This design was run with a modified .lib file in place of the original IHP SG13G2 PDK's. Gate delays, capacitances and power were changed (see the excerpt below), so these are not the results of the original IHP SG13G2. The PDK's .lef, .gds and wire RC files are unchanged.

[config.mk]
export PLATFORM = ihp-sg13g2
export DESIGN_NAME = align_packer
export DESIGN_NICKNAME = d
export VERILOG_FILES = /design/src/rtl/align_pkg.sv /design/src/rtl/align_packer_byte_lane_mask.sv /design/src/rtl/align_packer.sv
export SDC_FILE = /design/constraint.sdc
export NUM_CORES = 1
export LEC_CHECK = 0
export BUFFER_PORTS_ARGS = -buffer_cell sg13g2_buf_2
export CAP_MARGIN = 15
export CORE_AREA = 18 18 236 239
export CTS_CLUSTER_DIAMETER = 60
export CTS_CLUSTER_SIZE = 4
export DETAILED_ROUTE_END_ITERATION = 8
export DIE_AREA = 0 0 254 257
export LIB_FILES = /design/modified/sg13g2_stdcell_typ_1p20V_25C.lib
export SLEW_MARGIN = 40
export SYNTH_ARGS = -nofsm -noshare
export SYNTH_HDL_FRONTEND = slang
export SYNTH_SLANG_ARGS = --single-unit
[constraint.sdc]
create_clock -name clk -period 3.24 [get_ports clk]
set_input_delay 0.486 -clock clk [delete_from_list [all_inputs] [get_ports clk]]
set_output_delay 0.486 -clock clk [all_outputs]
set_load 0.02 [all_outputs]
[src/rtl/align_pkg.sv]
// Shared definitions for the alignment network, its controller and the packer.
package align_pkg;

    localparam int DATA_WIDTH = 64;
    localparam int BYTES      = DATA_WIDTH / 8;
    localparam int CNT_W      = 4;
    localparam int FILL_W     = 5;
    localparam int ACC_WIDTH  = 2 * DATA_WIDTH;

    typedef logic [CNT_W-1:0]  byte_cnt_t;
    typedef logic [FILL_W-1:0] fill_cnt_t;

    typedef enum logic {
        FILL  = 1'b0,
        FLUSH = 1'b1
    } pack_state_t;

    // Byte counts above one full word are treated as a full word.
    function automatic byte_cnt_t clamp_bytes(input byte_cnt_t count);
        if (count > byte_cnt_t'(BYTES)) begin
            return byte_cnt_t'(BYTES);
        end
        return count;
    endfunction

endpackage

[src/rtl/align_packer_byte_lane_mask.sv]
// Turns a byte count into a keep mask over the low byte lanes of a word.
module byte_lane_mask
    import align_pkg::*;
(
    input  byte_cnt_t              count,
    output logic [DATA_WIDTH-1:0]  mask
);

    logic [BYTES-1:0] keep;

    // Lane i is kept when it lies below the count.
    always_comb begin
        keep = '0;
        for (int i = 0; i < BYTES; i++) begin
            keep[i] = (count > byte_cnt_t'(i));
        end
    end

    // Each kept lane becomes eight set bits of the data mask.
    always_comb begin
        mask = '0;
        for (int i = 0; i < BYTES; i++) begin
            mask[i*8 +: 8] = {8{keep[i]}};
        end
    end

endmodule

[src/rtl/align_packer.sv]
// Packs aligned partial words into a dense stream of full words.
// Optional ALIGN_PACKER_BYTECNT_EN adds a saturating byte_total output.
module align_packer
    import align_pkg::*;
(
    input  logic                   clk,
    input  logic                   rst_n,
    input  logic                   in_valid,
    output logic                   in_ready,
    input  logic [DATA_WIDTH-1:0]  in_data,
    input  byte_cnt_t              in_bytes,
    input  logic                   in_last,
    output logic                   out_valid,
    input  logic                   out_ready,
    output logic [DATA_WIDTH-1:0]  out_data,
    output byte_cnt_t              out_bytes,
    output logic                   out_last
`ifdef ALIGN_PACKER_BYTECNT_EN
    ,
    output logic [31:0]            byte_total
`endif
);

    pack_state_t            state;
    pack_state_t            state_next;
    logic [ACC_WIDTH-1:0]   acc;
    logic [ACC_WIDTH-1:0]   acc_next;
    logic [ACC_WIDTH-1:0]   acc_base;
    fill_cnt_t              fill;
    fill_cnt_t              fill_next;
    fill_cnt_t              fill_base;
    byte_cnt_t              in_cnt;
    logic [DATA_WIDTH-1:0]  lane_mask;
    logic [DATA_WIDTH-1:0]  in_masked;
    logic                   accept;
    logic                   emit;

    assign in_cnt = clamp_bytes(in_bytes);

    byte_lane_mask u_lane_mask (
        .count (in_cnt),
        .mask  (lane_mask)
    );

    assign in_masked = in_data & lane_mask;

    assign in_ready  = rst_n && (state == FILL) && (fill <= fill_cnt_t'(BYTES));
    assign out_valid = (fill >= fill_cnt_t'(BYTES)) || (state == FLUSH);
    assign out_data  = acc[DATA_WIDTH-1:0];
    assign out_bytes = (fill >= fill_cnt_t'(BYTES)) ? byte_cnt_t'(BYTES) : fill[CNT_W-1:0];
    assign out_last  = (state == FLUSH) && (fill <= fill_cnt_t'(BYTES));

    assign accept = in_valid && in_ready;
    assign emit   = out_valid && out_ready;

    // Emit shifts the accumulator down first, then any accepted word is appended at the new fill.
    always_comb begin
        state_next = state;
        acc_base   = acc;
        fill_base  = fill;
        if (emit) begin
            acc_base  = acc >> DATA_WIDTH;
            fill_base = fill - fill_cnt_t'(out_bytes);
            if (out_last) begin
                state_next = FILL;
            end
        end
        acc_next  = acc_base;
        fill_next = fill_base;
        if (accept) begin
            acc_next  = acc_base | ({{DATA_WIDTH{1'b0}}, in_masked} << {fill_base, 3'b000});
            fill_next = fill_base + fill_cnt_t'(in_cnt);
            if (in_last) begin
                state_next = FLUSH;
            end
        end
    end

    // State register; reset drops buffered bytes and any pending last.
    always_ff @(posedge clk) begin
        if (!rst_n) begin
            state <= FILL;
        end else begin
            state <= state_next;
        end
    end

    // Accumulator and fill count registers.
    always_ff @(posedge clk) begin
        if (!rst_n) begin
            acc  <= '0;
            fill <= '0;
        end else begin
            acc  <= acc_next;
            fill <= fill_next;
        end
    end

`ifdef ALIGN_PACKER_BYTECNT_EN
    logic [32:0] total_sum;

    assign total_sum = {1'b0, byte_total} + 33'(out_bytes);

    // Running count of emitted bytes, sticking at all-ones once it overflows.
    always_ff @(posedge clk) begin
        if (!rst_n) begin
            byte_total <= '0;
        end else if (emit) begin
            byte_total <= total_sum[32] ? 32'hFFFF_FFFF : total_sum[31:0];
        end
    end
`endif

endmodule
[ihp-sg13g2_excerpts/config.mk]
# Excerpt of ihp-sg13g2/config.mk
# The design's config.mk overrides what is set with ?=.
export DONT_USE_CELLS += \
sg13g2_lgcp_1 \
sg13g2_sighold \
sg13g2_slgcp_1 \
sg13g2_dfrbp_2
export CORE_MARGIN ?= 17.5
export PLACE_DENSITY ?= 0.65
export MIN_ROUTING_LAYER    ?= Metal2
export MAX_ROUTING_LAYER    ?= Metal5
[ihp-sg13g2_excerpts/tech.lef]
# Excerpt of ihp-sg13g2/lef/sg13g2_tech.lef
LAYER Metal1
  TYPE ROUTING ;
  DIRECTION HORIZONTAL ;
  PITCH 0.42 ;
  WIDTH 0.16 ;
END Metal1
LAYER Metal2
  TYPE ROUTING ;
  DIRECTION VERTICAL ;
  PITCH 0.48 ;
  WIDTH 0.20 ;
END Metal2
LAYER Metal3
  TYPE ROUTING ;
  DIRECTION HORIZONTAL ;
  PITCH 0.42 ;
  WIDTH 0.20 ;
END Metal3
LAYER Metal4
  TYPE ROUTING ;
  DIRECTION VERTICAL ;
  PITCH 0.48 ;
  WIDTH 0.20 ;
END Metal4
LAYER Metal5
  TYPE ROUTING ;
  DIRECTION HORIZONTAL ;
  PITCH 0.42 ;
  WIDTH 0.20 ;
END Metal5
# Excerpt of ihp-sg13g2/lef/sg13g2_stdcell.lef
SITE CoreSite
  CLASS CORE ;
  SIZE 0.48 BY 3.78 ;
END CoreSite
[ihp-sg13g2_excerpts/setRC.tcl]
# Excerpt of ihp-sg13g2/setRC.tcl
# kohm/um and pF/um, for estimates until the routed wires are extracted.
set_layer_rc -layer Metal2 -resistance 2.53519E-03 -capacitance 1.69121E-04
set_layer_rc -layer Metal3 -resistance 1.54329E-03 -capacitance 1.82832E-04
set_layer_rc -layer Metal4 -resistance 6.31424E-04 -capacitance 1.66454E-04
set_layer_rc -layer Metal5 -resistance 6.84051E-04 -capacitance 8.57431E-05
set_wire_rc -signal -resistance 2.07259E-03 -capacitance 1.73072E-04
set_wire_rc -clock -resistance 2.48603E-03 -capacitance 1.44812E-04
[ihp-sg13g2_excerpts/modified/cells.lib]
/* modified .lib (not the original values) */
/* An excerpt, not the whole library; the values are the modified ones that the flow read. Cells:
   for some kinds of gate, the type with the most instances after synthesis of run 1. Some cells of
   the worst setup path after layout of run 1 are included. Delay tables are given for some arcs of
   that path, cut to the rows and columns near its slews and loads. Of an arc's conditions, only
   those that set its delay on the path are kept. Further tables are examples, with their first few
   index points only. Other cells, attributes and tables are omitted. */
/* /design/modified/sg13g2_stdcell_typ_1p20V_25C.lib (modified) */
library (sg13g2_stdcell_typ_1p20V_25C) {
  delay_model : table_lookup;
  capacitive_load_unit (1,pf);
  leakage_power_unit : "1pW";
  time_unit : "1ns";
  voltage_unit : "1V";
  nom_voltage : 1.2;
  power_lut_template (POWER_7x7ds1) {
    variable_1 : input_transition_time;
    variable_2 : total_output_net_capacitance;
  }
  lu_table_template (TIMING_DELAY_7x7ds1) {
    variable_1 : input_net_transition;
    variable_2 : total_output_net_capacitance;
  }
  power_lut_template (passive_POWER_7x1ds1) {
    variable_1 : input_transition_time;
  }
  cell (sg13g2_a21oi_1) {
    area : 9.072;
    cell_leakage_power : 140.807;
    pin (Y) {
      direction : "output";
      function : "!((A1*A2)+B1)";
    }
    pin (A1) {
      direction : "input";
      capacitance : 0.00340573;
    }
    pin (A2) {
      direction : "input";
      capacitance : 0.00344592;
    }
    pin (B1) {
      direction : "input";
      capacitance : 0.00325247;
    }
  }
  cell (sg13g2_a22oi_1) {
    area : 10.8486;
    pin (Y) {
      direction : "output";
      function : "!((A1*A2)+(B1*B2))";
      timing () {
        related_pin : "A2";
        timing_sense : negative_unate;
        timing_type : combinational;
        when : "(A1 * B1)";
        cell_fall (TIMING_DELAY_7x7ds1) {
          index_1 ("0.0966, 0.174");
          index_2 ("0.001, 0.0234, 0.039");
          values ( \
            "0.0502855, 0.115638, 0.156986", \
            "0.0634299, 0.13654, 0.1794" \
          );
        }
      }
    }
    pin (A1) {
      direction : "input";
      capacitance : 0.00350708;
    }
    pin (A2) {
      direction : "input";
      capacitance : 0.00349813;
    }
    pin (B1) {
      direction : "input";
      capacitance : 0.00343279;
    }
    pin (B2) {
      direction : "input";
      capacitance : 0.00340739;
    }
  }
  cell (sg13g2_and2_1) {
    area : 9.072;
    cell_leakage_power : 96.327;
    pin (X) {
      direction : "output";
      function : "(A*B)";
      timing () {
        related_pin : "A";
        timing_sense : positive_unate;
        timing_type : combinational;
        cell_rise (TIMING_DELAY_7x7ds1) {
          index_1 ("0.0186, 0.0966, 0.174");
          index_2 ("0.001, 0.0234");
          values ( \
            "0.0391155, 0.0796984", \
            "0.0581074, 0.0992645", \
            "0.0705705, 0.112215" \
          );
        }
      }
    }
    pin (A) {
      direction : "input";
      capacitance : 0.00226288;
    }
    pin (B) {
      direction : "input";
      capacitance : 0.00225715;
    }
  }
  cell (sg13g2_buf_1) {
    area : 7.2576;
    cell_leakage_power : 94.8726;
    pin (X) {
      direction : "output";
      function : "A";
      timing () {
        related_pin : "A";
        timing_sense : positive_unate;
        timing_type : combinational;
        cell_rise (TIMING_DELAY_7x7ds1) {
          index_1 ("0.0186, 0.0966, 0.174, 0.3294, 0.6408, 1.263");
          index_2 ("0.0234, 0.039, 0.0648, 0.108");
          values ( \
            "0.092252, 0.127113, 0.184655, 0.280775", \
            "0.119382, 0.1543, 0.211752, 0.308019", \
            "0.136623, 0.171474, 0.229023, 0.325162", \
            "0.162163, 0.196949, 0.254238, 0.350263", \
            "0.199206, 0.233694, 0.29091, 0.386578", \
            "0.252138, 0.286562, 0.343322, 0.43912" \
          );
        }
      }
    }
    pin (A) {
      direction : "input";
      capacitance : 0.00276134;
    }
  }
  cell (sg13g2_dfrbpq_1) {
    area : 48.9888;
    cell_leakage_power : 362.466;
    pin (Q) {
      direction : "output";
      function : "IQ";
      timing () {
        related_pin : "CLK";
        timing_sense : non_unate;
        timing_type : rising_edge;
        cell_fall (TIMING_DELAY_7x7ds1) {
          index_1 ("0.0186, 0.0966");
          index_2 ("0.039, 0.0648, 0.108");
          values ( \
            "0.204734, 0.252722, 0.333021", \
            "0.236547, 0.284509, 0.364681" \
          );
        }
      }
    }
    pin (CLK) {
      direction : "input";
      capacitance : 0.00301895;
      internal_power () {
        rise_power (passive_POWER_7x1ds1) {
          index_1 ("0.0186, 0.0966");
          values ( \
            "0.00983165, 0.00948784" \
          );
        }
      }
    }
    pin (D) {
      direction : "input";
      capacitance : 0.00154739;
    }
    pin (RESET_B) {
      direction : "input";
      capacitance : 0.00554446;
    }
    ff (IQ,IQN) {
      clear : "RESET_B'";
      clocked_on : "CLK";
      next_state : "D";
    }
  }
  cell (sg13g2_inv_1) {
    area : 5.4432;
    cell_leakage_power : 69.9336;
    pin (Y) {
      direction : "output";
      function : "!(A)";
    }
    pin (A) {
      direction : "input";
      capacitance : 0.00255203;
    }
  }
  cell (sg13g2_inv_4) {
    area : 10.8864;
    pin (Y) {
      direction : "output";
      function : "!(A)";
      timing () {
        related_pin : "A";
        timing_sense : negative_unate;
        timing_type : combinational;
        cell_fall (TIMING_DELAY_7x7ds1) {
          index_1 ("0.174, 0.3294");
          index_2 ("0.001, 0.0936");
          values ( \
            "0.0203663, 0.0773298", \
            "0.0254259, 0.103252" \
          );
        }
      }
    }
    pin (A) {
      direction : "input";
      capacitance : 0.00998678;
    }
  }
  cell (sg13g2_mux2_1) {
    area : 18.144;
    cell_leakage_power : 206.925;
    pin (X) {
      direction : "output";
      function : "(!S*A0)+(S*A1)";
      timing () {
        related_pin : "S";
        timing_sense : negative_unate;
        timing_type : combinational;
        when : "(A0 * !A1)";
        cell_fall (TIMING_DELAY_7x7ds1) {
          index_1 ("0.0966, 0.174");
          index_2 ("0.001, 0.0234");
          values ( \
            "0.0877159, 0.121378", \
            "0.0985657, 0.132168" \
          );
        }
      }
      internal_power () {
        related_pin : "S";
        rise_power (POWER_7x7ds1) {
          index_1 ("0.0186, 0.0966, 0.174");
          index_2 ("0.001, 0.0234, 0.039");
          values ( \
            "0.0121629, 0.0126729, 0.0127097", \
            "0.0120405, 0.0125246, 0.0126029", \
            "0.0119987, 0.0123879, 0.0124705" \
          );
        }
      }
    }
    pin (A0) {
      direction : "input";
      capacitance : 0.00311422;
    }
    pin (A1) {
      direction : "input";
      capacitance : 0.00323076;
    }
    pin (S) {
      direction : "input";
      capacitance : 0.00565635;
    }
  }
  cell (sg13g2_nand2_1) {
    area : 7.2576;
    cell_leakage_power : 66.6214;
    pin (Y) {
      direction : "output";
      function : "!(A*B)";
      timing () {
        related_pin : "A";
        timing_sense : negative_unate;
        timing_type : combinational;
        cell_rise (TIMING_DELAY_7x7ds1) {
          index_1 ("0.0186, 0.0966");
          index_2 ("0.001, 0.0234");
          values ( \
            "0.0134036, 0.0512476", \
            "0.0257863, 0.0764127" \
          );
        }
      }
      internal_power () {
        related_pin : "B";
        rise_power (POWER_7x7ds1) {
          index_1 ("0.0186, 0.0966");
          index_2 ("0.001, 0.0234, 0.039");
          values ( \
            "0.00251278, 0.00270283, 0.00267104", \
            "0.00231626, 0.00252747, 0.00253417" \
          );
        }
      }
    }
    pin (A) {
      direction : "input";
      capacitance : 0.00334768;
    }
    pin (B) {
      direction : "input";
      capacitance : 0.00345462;
    }
  }
  cell (sg13g2_nor2_1) {
    area : 7.2576;
    cell_leakage_power : 104.484;
    pin (Y) {
      direction : "output";
      function : "!(A+B)";
    }
    pin (A) {
      direction : "input";
      capacitance : 0.00370963;
    }
    pin (B) {
      direction : "input";
      capacitance : 0.00356125;
    }
  }
  cell (sg13g2_nor2_2) {
    area : 10.8864;
    pin (Y) {
      direction : "output";
      function : "!(A+B)";
      timing () {
        related_pin : "A";
        timing_sense : negative_unate;
        timing_type : combinational;
        cell_rise (TIMING_DELAY_7x7ds1) {
          index_1 ("0.0966, 0.174, 0.3294");
          index_2 ("0.001, 0.0234");
          values ( \
            "0.051437, 0.112256", \
            "0.0611641, 0.131799", \
            "0.0726859, 0.162756" \
          );
        }
      }
    }
    pin (A) {
      direction : "input";
      capacitance : 0.00708005;
    }
    pin (B) {
      direction : "input";
      capacitance : 0.00683727;
    }
  }
  cell (sg13g2_o21ai_1) {
    area : 9.072;
    cell_leakage_power : 103.845;
    pin (Y) {
      direction : "output";
      function : "!((A1+A2)*B1)";
      timing () {
        related_pin : "B1";
        timing_sense : negative_unate;
        timing_type : combinational;
        when : "(!A1 * A2)";
        cell_rise (TIMING_DELAY_7x7ds1) {
          index_1 ("0.0186, 0.0966");
          index_2 ("0.001, 0.0234, 0.039");
          values ( \
            "0.0175616, 0.0695882, 0.104621", \
            "0.0334946, 0.0986615, 0.134456" \
          );
        }
      }
    }
    pin (A1) {
      direction : "input";
      capacitance : 0.00330412;
    }
    pin (A2) {
      direction : "input";
      capacitance : 0.00327379;
    }
    pin (B1) {
      direction : "input";
      capacitance : 0.00314544;
    }
  }
  cell (sg13g2_or2_1) {
    area : 9.072;
    cell_leakage_power : 114.895;
    pin (X) {
      direction : "output";
      function : "(A+B)";
      timing () {
        related_pin : "A";
        timing_sense : positive_unate;
        timing_type : combinational;
        cell_rise (TIMING_DELAY_7x7ds1) {
          index_1 ("0.0186, 0.0966, 0.174");
          index_2 ("0.001, 0.0234, 0.039");
          values ( \
            "0.032129, 0.0697344, 0.0944912", \
            "0.0533123, 0.091216, 0.116003", \
            "0.0669733, 0.105372, 0.130136" \
          );
        }
      }
    }
    pin (A) {
      direction : "input";
      capacitance : 0.00224656;
    }
    pin (B) {
      direction : "input";
      capacitance : 0.00209038;
    }
  }
  cell (sg13g2_tiehi) {
    area : 7.2576;
    cell_leakage_power : 38.3236;
    pin (L_HI) {
      direction : "output";
      function : "1";
    }
  }
  cell (sg13g2_xnor2_1) {
    area : 14.5152;
    cell_leakage_power : 128.546;
    pin (Y) {
      direction : "output";
      function : "!(A^B)";
      timing () {
        related_pin : "A";
        timing_sense : non_unate;
        timing_type : combinational;
        cell_rise (TIMING_DELAY_7x7ds1) {
          index_1 ("0.0186, 0.0966, 0.174");
          index_2 ("0.001, 0.0234, 0.039");
          values ( \
            "0.0505884, 0.173366, 0.257003", \
            "0.0762022, 0.203282, 0.287257", \
            "0.0921139, 0.229121, 0.313822" \
          );
        }
      }
    }
    pin (A) {
      direction : "input";
      capacitance : 0.00618397;
    }
    pin (B) {
      direction : "input";
      capacitance : 0.00559714;
    }
  }
}
The following results are with the modified .lib, not the original.
### After elaboration in Yosys (flattened, before gate mapping)

Cells that the tools add are included.

* flip-flop bits (word level): 134
* input port bits: 73
* output and inout port bits: 71
* word-level logic and storage cells: 38

* $add $sub $neg: 2
* $lt $le $gt $ge: 11
* shifts and indexed selects: 1
* multiplexer cells: 12
* bitwise logic cells: 3
* reductions and logical operators: 6

Operators with widths (number)
* 128-bit 2-to-1 mux: 2
* 128-bit bitwise OR: 1
* 64-bit by 8-bit left shift with 128-bit output: 1
* 64-bit AND: 1
* 4-bit by 3-bit > comparator with 1-bit output, second input constant: 4
* 4-bit 2-to-1 mux: 3
* 5-bit 2-to-1 mux: 2
* 4-bit by 1-bit > comparator with 1-bit output, second input constant: 2
* 4-bit by 2-bit > comparator with 1-bit output, second input constant: 2
* 5-bit by 4-bit adder with 5-bit output: 1
* 5-bit by 4-bit >= comparator with 1-bit output, second input constant: 1
* 5-bit by 4-bit <= comparator with 1-bit output, second input constant: 1
* 1-bit logical AND: 5
* 1-bit 2-to-1 mux: 5
* 5-bit by 4-bit subtractor with 5-bit output: 1
* 4-bit > comparator, second input constant: 1
* 1-bit logical OR: 1
* 1-bit NOT: 1

### Depth between registers and ports, before layout

Gate-level depths: netlist of run 1.

* depth after elaboration: 8
* gate-level depth with buffers: 11
* gate-level depth less buffers: 7

### By module

A second synthesis of run 1 with hierarchy kept.

* cell total of the unflattened synthesis: 1293
* area, all modules: 17578.9 µm²

By module, submodules not included
* align_packer: times used 1, cells an instance 1227, area an instance 17069.0 µm², sequential area each 6564.5 µm²
* byte_lane_mask: times used 1, cells an instance 66, area an instance 509.8 µm², sequential area each 0.0 µm²

### Worst setup path before layout of run 1

No wires, ideal clock.

* kind: in2out
* from: in rst_n
* to: out in_ready
* arrival: 0.912 ns
* required time: 2.754 ns
* path slack: 1.842 ns
* cell stages on the path: 4
* buffers on the path: 3
* cell sequence: buf_2 buf_1 buf_1 and3_1

* word-level cells in the longest chain between the ends: 2

Ends and longest elaborated chain
* start: declaration: RTL line align_packer.sv:7 `input logic rst_n,`
* 1-bit logical AND (2 in a row): RTL line align_packer.sv:47 `assign in_ready = rst_n && (state == FILL) && (fill <= fill_cnt_t'(BYTES));`
* end: declaration: RTL line align_packer.sv:9 `output logic in_ready,`

No other way between the ends.

### Final worst setup path of run 1

* from: reg fill[4]
* to: reg acc[101]

* word-level cells in the longest chain between the ends: 7
* elaborated cells on any way between the ends: 13
* those cells by class: add/sub (1); order compare (2); shift (1); mux (4); bitwise (1); reduce/logical (4)

Ends and longest elaborated chain
* start: declaration: RTL line align_packer.sv:29 `fill_cnt_t fill;`
* start signal: assignment: RTL line align_packer.sv:95 `fill <= fill_next;`
* 5-bit by 4-bit >= comparator with 1-bit output: RTL line align_packer.sv:48, align_packer.sv:50
* 4-bit 2-to-1 mux / 1-bit logical OR (equally long branches): RTL line align_packer.sv:50, align_packer.sv:48
* 5-bit by 4-bit subtractor with 5-bit output / 1-bit logical AND (equally long branches): RTL line align_packer.sv:63, align_packer.sv:54
* 5-bit 2-to-1 mux: RTL line align_packer.sv:61 `if (emit) begin`
* 64-bit by 8-bit left shift with 128-bit output: RTL line align_packer.sv:71 `acc_next = acc_base | ({{DATA_WIDTH{1'b0}}, in_masked} << {fill_base, 3'b000});`
* 128-bit bitwise OR: RTL line align_packer.sv:71
* 128-bit 2-to-1 mux *: RTL line align_packer.sv:70 `if (accept) begin`
* end signal: assignment: RTL line align_packer.sv:94 `acc <= acc_next;`
* end: declaration: RTL line align_packer.sv:26 `logic [ACC_WIDTH-1:0] acc;`

Mark *: on every way between the ends. The rest lies on a longest branch, timed or not.
A chain may end at the register's enable or synchronous reset.

### Use of the excerpt's cells after synthesis of run 1

Instances and area
* nand2_1: number 183, area 1328.1 µm²
* o21ai_1: number 145, area 1315.4 µm²
* dfrbpq_1: number 134, area 6564.5 µm²
* mux2_1: number 117, area 2122.8 µm²
* buf_1: number 115, area 834.6 µm²
* a21oi_1: number 90, area 816.5 µm²
* nor2_1: number 78, area 566.1 µm²
* and2_1: number 70, area 635.0 µm²
* a22oi_1: number 57, area 618.4 µm²
* inv_1: number 16, area 87.1 µm²
* or2_1: number 14, area 127.0 µm²
* nor2_2: number 13, area 141.5 µm²
* xnor2_1: number 3, area 43.5 µm²
* inv_4: number 1, area 10.9 µm²
* tiehi: number 1, area 7.3 µm²
* other types (21): number 281, area 3514.5 µm²
* all cells: number 1318, area 18733.3 µm²

### Worst setup path after layout of run 1, arc by arc

Extracted parasitics: loads include the wires, and delays are computed at the effective capacitance, not at the whole load.

* kind: reg2reg
* clock arrival at the launching flip-flop: 0.3042 ns

Arc by arc
* dfrbpq_1: pins CLK to Q, edges rise to fall, input wire delay 0.0000 ns, input transition 0.0188 ns, load capacitance 0.0422 pF, arc delay 0.2103 ns
* nor2_2: pins A to Y, edges fall to rise, input wire delay 0.0005 ns, input transition 0.1126 ns, load capacitance 0.0105 pF, arc delay 0.0802 ns
* buf_1: pins A to X, edges rise to rise, input wire delay 0.0000 ns, input transition 0.0561 ns, load capacitance 0.0523 pF, arc delay 0.1692 ns
* inv_4: pins A to Y, edges rise to fall, input wire delay 0.0009 ns, input transition 0.1742 ns, load capacitance 0.0408 pF, arc delay 0.0446 ns
* o21ai_1: pins A1 to Y, edges fall to rise, input wire delay 0.0004 ns, input transition 0.0335 ns, load capacitance 0.0482 pF, arc delay 0.2676 ns
* buf_1: pins A to X, edges rise to rise, input wire delay 0.0012 ns, input transition 0.3296 ns, load capacitance 0.0427 pF, arc delay 0.2048 ns
* buf_1: pins A to X, edges rise to rise, input wire delay 0.0006 ns, input transition 0.1439 ns, load capacitance 0.0442 pF, arc delay 0.1760 ns
* buf_1: pins A to X, edges rise to rise, input wire delay 0.0005 ns, input transition 0.1481 ns, load capacitance 0.0400 pF, arc delay 0.1676 ns
* mux2_1: pins S to X, edges rise to fall, input wire delay 0.0004 ns, input transition 0.1347 ns, load capacitance 0.0038 pF, arc delay 0.0973 ns
* o21ai_1: pins A2 to Y, edges fall to rise, input wire delay 0.0000 ns, input transition 0.0196 ns, load capacitance 0.0230 pF, arc delay 0.1429 ns
* a22oi_1: pins A2 to Y, edges rise to fall, input wire delay 0.0006 ns, input transition 0.1717 ns, load capacitance 0.0042 pF, arc delay 0.0734 ns
* o21ai_1: pins B1 to Y, edges fall to rise, input wire delay 0.0000 ns, input transition 0.0430 ns, load capacitance 0.0032 pF, arc delay 0.0281 ns

* arrival: 1.9714 ns
* required time: 3.4594 ns
* path slack: 1.4880 ns

The following results are with the modified .lib, not the original.
==> results.md, run 1 <==
* HPWL after DPL at between 40,000 and 50,000 um
* Power share of the clock group at 41.8%
* Power density cells at 222.9 mW/mm2
* Multi-input logic area at just over 0.01 mm2
* Drt pass-1 iters at 7
* Final worst setup slack at 1488 ps
* Via count of the first global-routing pass at between 10,000 and 15,000
* DRC at 0
* Place WS at approximately 1400 ps
* GRT Util Overall at 11.74%
* Worst vdd ir at 0.01137 V
* Clock-pin transition on the worst setup and hold timing paths at ~20 ps
* Switch share at 24.59%
* Seq cells post-synth at between 100 and 150
* Number of gates resized after CTS at 0
* Synth warnings at 1
* Largest net degree at the start of global routing at 17
* CP startpoint kind: flop
* Sw power at between 1 and 1.5 mW
* Routability cong. at 0.5940
* Synth Instances at 1,318
* Internal power at 3.645 mW
* # hold bufs at CTS at 0
* FILL cells at 3,004
* # rows at 58
* Final Hold Fails at 0
* First-pass GRT wire length at ~84,000 um
* Crit path required time at 3460 ps
* Seq/Total Area, Yosys at 35.04%
* Number of port buffers at 143
* Nets at 1,663
* Initial DRC count at 965
* Leak at between 1000 and 1500 nW
* GR Overflow Total at 0
* Core area at 0.04767 mm2
* Antenna violations before repair at 0
* Syn_area_per_cell at 14.22 um2
* Max Root-Sink Buffers at 3
* Yosys cell types at 36
* Worst Path Max Fanout at 8
* I/O pin cnt at 144
* Inst Count DP at roughly 1,500
* Slew Limit Headroom at 79.21%
* Post-CTS Setup Bufs at 0
* Comb power frac at 14.7%
* Worst skew pair latency at 340 ps
* Primary FF master, synth: dfrbpq_1
* Final Max Slew Viols at 0
* Non-filler instance count after layout at 1,594
* # clock sinks at 134
* Setup tns final at 0 ps
* Die ar. at 0.06528 mm2
* Via count at 10,840
* Final setup viols at 0
* Crit Path Category: reg2reg
* Vias/cell at approximately 7
* Final period util at 54.08%
* Crit end category: flop
* Wirelength, routed at 58,790 um
* Well-Tap Cells at 0
* Hold WC Path Type: reg2reg
* ANT nets after route at 0
* Status: finished, violations left
* CTS tree: done
* WL per Instance at ~37 um
* Root buffer cell: buf_8
* Clk_skew at 50.16 ps
* Worst slew pin tran at 521.4 ps
* Inserted Diodes at 0
* Seq pwr share at 43.5%
* Die Span X at 254 um
* Fmax at 570.8 MHz
* TritonCTS Buffers at between 40 and 50
* Failing checks: max-fanout violations
* P&R area growth vs syn at 15.80%
* Height of the die at approximately 260 um
* Hold Worst Slack at approximately 220 ps
* Synthesized cell area at 0.01874 mm2
* Flip-flop and latch area at 0.006565 mm2
* Number of H-tree levels at 5
* Final core occ at 45.51%
* Max_cap viols at 0
* Initial Util at 39.30%
* Final min period at roughly 1800 ps
* Layout cell share with drive strength beyond 1 at 14.18%
* Max-fanout violation count at 1
* Crit path DAT at 1970 ps
* Unrepaired setup endpoints after global routing: false
==> final cells by class <==
cell class	instances	share of cell area [%]
Clock buffer	55	7.184
Inverter	17	0.4516
Multi-Input combinational cell	977	47.14
Sequential cell	134	30.26
Tie cell	134	4.483
Timing Repair Buffer	277	10.48
==> synthesized netlist by cell type, types with 14 or more instances <==
cell	n	share of area, %
nand2_1	183	7.1
buf_1	115	4.5
nand3_1	66	3.2
o21ai_1	145	7.0
and3_1	19	1.3
a21oi_1	90	4.4
and2_1	70	3.4
or2_1	14	0.68
mux2_1	117	11
a221oi_1	45	3.5
nand4_1	17	0.99
dfrbpq_1	134	35
buf_2	46	2.2
a22oi_1	57	3.3
nor2_1	78	3.0
inv_1	16	0.46
==> cells by family (layout without fill, tap and decap cells) <==
kind of cell / after synthesis / in the layout / share of synthesized area [%]
compound gates: 352 / 352 / 19.25
xor+xnor: 3 / 3 / 0.2324
buf+inv: 206 / 349 / 10.33
flops: 134 / 134 / 35.04
mux: 123 / 123 / 12.36
other cells: 1 / 134 / 0.03874
simple gates: 499 / 499 / 22.74
==> power groups by stage <==
stage	Sequential, mW	Combinational [mW]	Clock [mW]
floorplan	2.10	0.491	0
global placement	2.12	0.691	0
detailed placement	2.12	0.692	0
CTS	2.10	0.695	2.03
global route	2.11	0.757	2.15
finish	2.10	0.710	2.02
==> final timing paths <==
check / from / end / slack, ps / cells past startpoint
worst max register to register: fill[4] / acc[101] / 1490 / 11
worst min-delay path: acc[125] / acc[125] / 220 / 2
worst max-delay path: fill[4] / acc[101] / 1490 / 11
worst min register to register: acc[125] / acc[125] / 220 / 2
==> through the flow <==
| step | total power [mW] | instance area [um2] |
|---|---|---|
| 2_1_floorplan | 2.593 | 19700 |
| 3_3_place_gp | 2.806 | 20140 |
| 3_5_place_dp | 2.808 | 20140 |
| 4_1_cts | 4.829 | 21690 |
| 5_1_grt | 5.015 | 21690 |
| 6_report | 4.835 | 21690 |
==> metal layers <==
layer	wire length, um	track usage, %
Metal2	25090	26.54
Metal3	28200	20.03
Metal4	5014	1.053
Metal5	491	0.1315
==> sequential cells by signal, indices dropped and copies added (netlist names) <==
register	flops
acc	128
state	1
fill	5
==> placed cells by master, fill, tap and decap left out, types with 16 or more instances in the layout <==
cell,Yosys,final
nand2_1,183,183
buf_2,46,151
o21ai_1,145,145
dfrbpq_1,134,134
tiehi,1,134
buf_1,115,132
mux2_1,117,117
a21oi_1,90,90
nor2_1,78,78
and2_1,70,70
nand3_1,66,66
a22oi_1,57,57
a221oi_1,45,45
buf_8,13,33
and3_1,19,19
nand4_1,17,17
inv_1,16,16
buf_16,2,16
==> critical path: stages (launching register included) <==
cell	delay [ps]
dfrbpq_1	210
nor2_2	80
buf_1	170
inv_4	40
o21ai_1	270
buf_1	200
buf_1	180
buf_1	170
mux2_1	100
o21ai_1	140
a22oi_1	70
o21ai_1	30
Note: power is estimated with default switching activity, not from simulation.
==> run 2: changes to the inputs <==
clock period = 1.6 ns   (was 3.24 ns; I/O delays follow)
The following results are with the modified .lib, not the original.
==> results.md, run 2 (same netlist as run 1, synthesis figures left out) <==
* Status: finished, violations left (unchanged)
* Failing checks: max-fanout violations (unchanged)
* Unrepaired setup endpoints after global routing: false (unchanged)
* Antenna violations before repair at 0 (unchanged)
* Inserted Diodes at 0 (unchanged)
* Final setup viols at 0 (unchanged)
* TritonCTS Buffers at 49 (unchanged)
* CP startpoint kind: flop (unchanged)
* Max-fanout violation count at 1 (unchanged)
* Crit end category: flop (unchanged)
* Worst vdd ir at 0.006969 V (was 0.01137 V)
* Largest Register: acc (unchanged)
* Comb power frac at 14.8% (was 14.7%)
* Setup tns final at 0 ps (unchanged)
* Sw power at 2.415 mW (was 1.189 mW)
* Worst Path Max Fanout at 8 (unchanged)
* Wirelength, routed at 58,310 um (was 58,790 um)
* GRT Util Overall at 11.60% (was 11.74%)
* Height of the die at 257 um (unchanged)
* Most common cell after layout, fill and taps aside: nand2_1 (unchanged)
* Core area at 0.04767 mm2 (unchanged)
* Final period util at 89.26% (was 54.08%)
* Clk_skew at 16.96 ps (was 50.16 ps)
* Number of gates resized after CTS at 0 (unchanged)
* Power density cells at 447.0 mW/mm2 (was 222.9 mW/mm2)
* Final worst setup slack at 171.8 ps (was 1488 ps)
* Hold Worst Slack at 85.91 ps (was 215.9 ps)
* Drt pass-1 iters at 5 (was 7)
* Seq pwr share at 43.4% (was 43.5%)
* HPWL after DPL at 48,090 um (was 47,930 um)
* I/O pin cnt at 144 (unchanged)
* Crit path DAT at 1640 ps (was 1970 ps)
* Die Span X at 254 um (unchanged)
* Max Root-Sink Buffers at 3 (unchanged)
* Switch share at 24.64% (was 24.59%)
* Initial DRC count at 1,025 (was 965)
* Leak at 1185 nW (was 1190 nW)
* # hold bufs at CTS at 0 (unchanged)
* Number of port buffers at 143 (unchanged)
* Root buffer cell: buf_8 (unchanged)
* GR Overflow Total at 0 (unchanged)
* Non-filler instance count after layout at 1,619 (was 1,594)
* Worst skew pair latency at 320 ps (was 340 ps)
* Most frequent cells in the layout: 183 x nand2_1, 169 x buf_2, 145 x o21ai_1, 137 x buf_1 (was 183 x nand2_1, 151 x buf_2, 145 x o21ai_1, 134 x dfrbpq_1, 134 x tiehi)
* Final Hold Fails at 0 (unchanged)
* Crit Path Category: reg2reg (unchanged)
* Fmax at 700.2 MHz (was 570.8 MHz)
* Number of H-tree levels at 5 (unchanged)
* Via count at 11,000 (was 10,840)
* Initial Util at 39.30% (unchanged)
* Flip-flop and latch area at 0.006565 mm2 (unchanged)
* Top flop regs: acc x128, fill x5, state x1 (unchanged)
* Multi-input logic area at 0.01023 mm2 (unchanged)
* Clock-pin transition on the worst setup and hold timing paths at 20 ps (about the same)
* Inst Count DP at 1,564 (was 1,539)
* Place WS at 240.6 ps (was 1351 ps)
* Well-Tap Cells at 0 (unchanged)
* Post-CTS Setup Bufs at 0 (unchanged)
* Via count of the first global-routing pass at 10,870 (was 10,650)
* Crit path required time at 1810 ps (was 3460 ps)
* Final min period at 1428 ps (was 1752 ps)
* Nets at 1,688 (was 1,663)
* Worst slew pin tran at 459.6 ps (was 521.4 ps)
* Max reg flops at 128 (unchanged)
* DRC at 0 (unchanged)
* Largest net degree at the start of global routing at 17 (unchanged)
* Routability cong. at 0.6212 (was 0.5940)
* WL per Instance at 36.02 um (was 36.88 um)
* Placed Area at 0.02037 mm2 (was 0.02014 mm2)
* ANT nets after route at 0 (unchanged)
* Max_cap viols at 0 (unchanged)
* Slew Limit Headroom at 81.67% (was 79.21%)
* Final Max Slew Viols at 0 (unchanged)
* Hold WC Path Type: in2reg (was reg2reg)
* Final Cell Area at 0.02193 mm2 (was 0.02169 mm2)
* CTS tree: done (unchanged)
* First-pass GRT wire length at 83,520 um (was 84,240 um)
* P&R area growth vs syn at 17.06% (was 15.80%)
* Die ar. at 0.06528 mm2 (unchanged)
* Vias/cell at 6.796 (was 6.797)
* Layout cell share with drive strength beyond 1 at 15.19% (was 14.18%)
* Internal power at 7.387 mW (was 3.645 mW)
* # clock sinks at 134 (unchanged)
* FILL cells at 2,977 (was 3,004)
* # rows at 58 (unchanged)
* Power share of the clock group at 41.8% (about the same)
-- run 2: changes by cell type in the layout (fill, tap and decap cells not counted) --
cell | previous run | this run
buf_1 | 132 | 137
buf_8 | 33 | 34
buf_4 | 0 | 1
buf_2 | 151 | 169
-- run 2: final cells by class --
type	instances	share of cell area (%)
timing repair buffer	302	11.45
clock buffer	55	7.106
sequential	134	29.93
multi-input combinational	977	46.63
tie	134	4.434
inverter	17	0.4467
-- run 2: power groups by stage --
stage / clock network (mW) / registers [mW] / logic [mW]
3_5_place_dp: 0 / 4.29 / 1.41
5_1_grt: 4.28 / 4.27 / 1.54
2_1_floorplan: 0 / 4.26 / 0.994
6_report: 4.09 / 4.26 / 1.45
3_3_place_gp: 0 / 4.28 / 1.41
4_1_cts: 4.11 / 4.26 / 1.42
-- run 2: worst max-delay path, cell delays in order (launching register included) --
cell and delay (ps):
dfrbpq_1 240, nor2_2 100, buf_1 110, a21oi_1 180
buf_2 150, buf_1 170, mux2_1 100, o21ai_1 160
a22oi_1 80, o21ai_1 30
-- run 2: path summary, 6_finish.rpt --
path,start,endpoint,slack (ps),cells past startpoint
max,fill[4],acc[96],170,9
min,out_ready,fill[4],90,2
max reg2reg,fill[4],acc[96],170,9
min reg2reg,acc[120],acc[120],220,2
-- run 2: stage by stage --
step	power, mW	util, %
floorplan	5.250	-
global placement	5.695	42.74
detailed placement	5.697	42.74
CTS	9.789	46.01
global route	10.09	46.01
finish	9.804	46.01
-- run 2: per-layer routing --
metal | track usage, % | vias up | wire length, um
Metal1 | - | 5171 | -
Metal5 | 0.02104 | - | 270
Metal4 | 0.8100 | 48 | 4797
Metal3 | 20.16 | 646 | 28390
Metal2 | 26.09 | 5138 | 24850
==> run 3: changes to the inputs <==
CORE_AREA = 18 18 229 232   (was 18 18 236 239)
DIE_AREA = 0 0 247 250   (was 0 0 254 257)
SYNTH_HIERARCHICAL = 1   (was default)
The following results are with the modified .lib, not the original.
==> results.md, run 3 <==
* Status: finished, violations left (unchanged)
* Failing checks: max-fanout violations (unchanged)
* Number of H-tree levels at 5 (unchanged)
* Setup tns final at 0 ps (unchanged)
* Well-Tap Cells at 0 (unchanged)
* Via count at 10,280 (was 11,000)
* Largest Register: acc (unchanged)
* Crit path DAT at 1640 ps (about the same)
* First-pass GRT wire length at 76,620 um (was 83,520 um)
* Max reg flops at 128 (unchanged)
* Crit-path slowest cell: dfrbpq_1 (unchanged)
* ANT nets after route at 0 (unchanged)
* Drt pass-1 iters at 5 (unchanged)
* # rows at 56 (was 58)
* Leak at 1111 nW (was 1185 nW)
* Max-fanout violation count at 1 (unchanged)
* Synth Instances at 1,293 (was 1,318)
* Place WS at 207.0 ps (was 240.6 ps)
* Die ar. at 0.06175 mm2 (was 0.06528 mm2)
* Initial DRC count at 879 (was 1,025)
* Worst Path Max Fanout at 8 (unchanged)
* Die Span X at 247 um (was 254 um)
* Final setup viols at 0 (unchanged)
* Most used cell, CP: buf_1
* Final worst setup slack at 165.5 ps (was 171.8 ps)
* Dominant cell type by area after synthesis: dfrbpq_1 (unchanged)
* Power density cells at 470.9 mW/mm2 (was 447.0 mW/mm2)
* Worst vdd ir at 0.006693 V (was 0.006969 V)
* Final Hold Fails at 0 (unchanged)
* Largest net degree at the start of global routing at 17 (unchanged)
* Primary FF master, synth: dfrbpq_1 (unchanged)
* Clk_skew at 37.99 ps (was 16.96 ps)
* Total power at 9.812 mW (was 9.804 mW)
* Max Root-Sink Buffers at 3 (unchanged)
* Core area at 0.04461 mm2 (was 0.04767 mm2)
* Crit Path Category: reg2reg (unchanged)
* Most common cell in the netlist: buf_1 (was nand2_1)
* Wirelength, routed at 52,930 um (was 58,310 um)
* Hold Worst Slack at 112.2 ps (was 85.91 ps)
* Seq/Total Area, Yosys at 37.34% (was 35.04%)
* Post-synth top cells: 200 x buf_1, 155 x nand2_1, 134 x dfrbpq_1, 119 x a22oi_1, 106 x o21ai_1 (was 183 x nand2_1, 145 x o21ai_1, 134 x dfrbpq_1, 117 x mux2_1, 115 x buf_1)
* Vias/cell at 6.634 (was 6.796)
* Number of port buffers at 143 (unchanged)
* WL per Instance at 34.17 um (was 36.02 um)
* Via count of the first global-routing pass at 10,060 (was 10,870)
* Root buffer cell: buf_8 (unchanged)
* CP max stage delay at 240 ps (about the same)
* Hold WC Path Type: in2reg (unchanged)
* Crit path required time at 1800 ps (was 1810 ps)
* CP bufs+invs at 4 (was 3)
* Crit end category: flop (unchanged)
* HPWL after DPL at 42,840 um (was 48,090 um)
* Most frequent cells in the layout: 167 x buf_2, 155 x nand2_1, 144 x buf_1, 134 x dfrbpq_1, 134 x tiehi (was 183 x nand2_1, 169 x buf_2, 145 x o21ai_1, 137 x buf_1)
* Layout cell share with drive strength beyond 1 at 15.30% (was 15.19%)
* Fmax at 697.1 MHz (was 700.2 MHz)
* Worst skew pair latency at 340 ps (was 320 ps)
* Crit-path leading delay family: buffers and inverters (was compound AO/OA/AOI/OAI gates)
* # clock sinks at 134 (unchanged)
* Top flop regs: acc x128, fill x5, state x1 (unchanged)
* CP startpoint kind: flop (unchanged)
* Seq cells post-synth at 134 (unchanged)
* I/O pin cnt at 144 (unchanged)
* Yosys cell types at 36 (unchanged)
* Synth top area share at 37.34% (was 35.04%)
* Height of the die at 250 um (was 257 um)
* Nets at 1,618 (was 1,688)
* Inserted Diodes at 0 (unchanged)
* Clock-pin transition on the worst setup and hold timing paths at 30 ps (was 20 ps)
* Final Max Slew Viols at 0 (unchanged)
* Synthesized cell area at 0.01758 mm2 (was 0.01874 mm2)
* Syn_area_per_cell at 13.60 um2 (was 14.22 um2)
* Unrepaired setup endpoints after global routing: false (unchanged)
* P&R area growth vs syn at 18.51% (was 17.06%)
* DRC at 0 (unchanged)
* Final min period at 1434 ps (was 1428 ps)
* Synth warnings at 4 (was 1)
* Initial Util at 39.42% (was 39.30%)
* CTS tree: done (unchanged)
* Most common cell after layout, fill and taps aside: buf_2 (was nand2_1)
* Antenna violations before repair at 0 (unchanged)
* Final period util at 89.65% (was 89.26%)
* Worst slew pin tran at 353.5 ps (was 459.6 ps)
* Synth top area cells: dfrbpq_1 37%, buf_1 8.3%, a22oi_1 7.3% (was dfrbpq_1 35%, mux2_1 11%, nand2_1 7.1%)
* Max_cap viols at 0 (unchanged)
* Slew Limit Headroom at 85.90% (was 81.67%)
* GR Overflow Total at 0 (unchanged)
* TritonCTS Buffers at 49 (unchanged)
* Routability cong. at 0.5545 (was 0.6212)
* GRT Util Overall at 11.16% (was 11.60%)
* CP cell instances: buf_1 > buf_1 > buf_1 > buf_1 > nor2_1 > a21o_1 > a221oi_1 > a22oi_1 > o21ai_1 (was nor2_2 > buf_1 > a21oi_1 > buf_2 > buf_1 > mux2_1 > o21ai_1 > a22oi_1 > o21ai_1)
* Post-CTS Setup Bufs at 0 (unchanged)
## run 3: cell count changes after synthesis, sizes merged, moves of 16 or more
cell,previous run,this run
a21o,8,32
a22oi,57,119
and3,19,0
nand2,184,155
buf,189,245
o21ai,145,106
and2,70,91
nand3,66,28
mux2,119,69
nand4,17,1
## run 3: kinds of logic after synthesis
kind of cell | Yosys count | share of synthesized area, %
AO/OA/AOI/OAI | 389 | 23.52
flip-flops | 134 | 37.34
XOR/XNOR | 1 | 0.08257
AND/OR/NAND/NOR | 423 | 19.82
buffers and inverters | 275 | 11.86
multiplexers | 70 | 7.339
other | 1 | 0.04129
## run 3: area by class of cell
type	instances	area [um2]
tie	134	972.5
inverter	30	165.1
timing repair buffer	313	2651
multi-input combinational	883	8927
clock buffer	55	1559
sequential	134	6565
fill	2738	23770
## run 3: routing by layer
layer / vias up / wire, um / global-route usage [%]
Metal3: 565 / 24090 / 18.07
Metal4: 20 / 4499 / 1.266
Metal5: - / 149 / 0.01114
Metal1: 4889 / - / -
Metal2: 4802 / 24190 / 26.36
## run 3: power breakdown
part           internal (mW)  switching, mW
logic                  0.519          0.928
registers               4.21         0.0612
clock network           2.64           1.45
total                   7.37           2.44
## run 3: worst paths after layout
path	startpoint	endpoint	slack, ps	cells after the start
hold reg to reg	acc[88]	acc[88]	210	2
hold / removal	in_last	state	110	4
setup reg to reg	fill[0]	acc[78]	170	9
setup / recovery	fill[0]	acc[78]	170	9
## run 3: timing repair
item                      4_1_cts  5_1_grt
hold buffers                    0        1
hold endpoints to repair        0        1
gates resized for setup         0        0
## run 3: per-stage QoR
stage	utilization (%)	instances	instance area (um2)
after floorplan	-	1426	18550
after global placement	43.19	1493	19260
after detailed placement	43.19	1493	19260
after CTS	46.68	1548	20820
after global routing	46.72	1549	20840
final	46.72	1549	20840
## run 3: worst register-to-register path: stages, from the launching register on
cell and delay, ps:
dfrbpq_1 240, buf_1 170, buf_1 160, buf_1 160
buf_1 150, nor2_1 60, a21o_1 70, a221oi_1 170
a22oi_1 90, o21ai_1 30
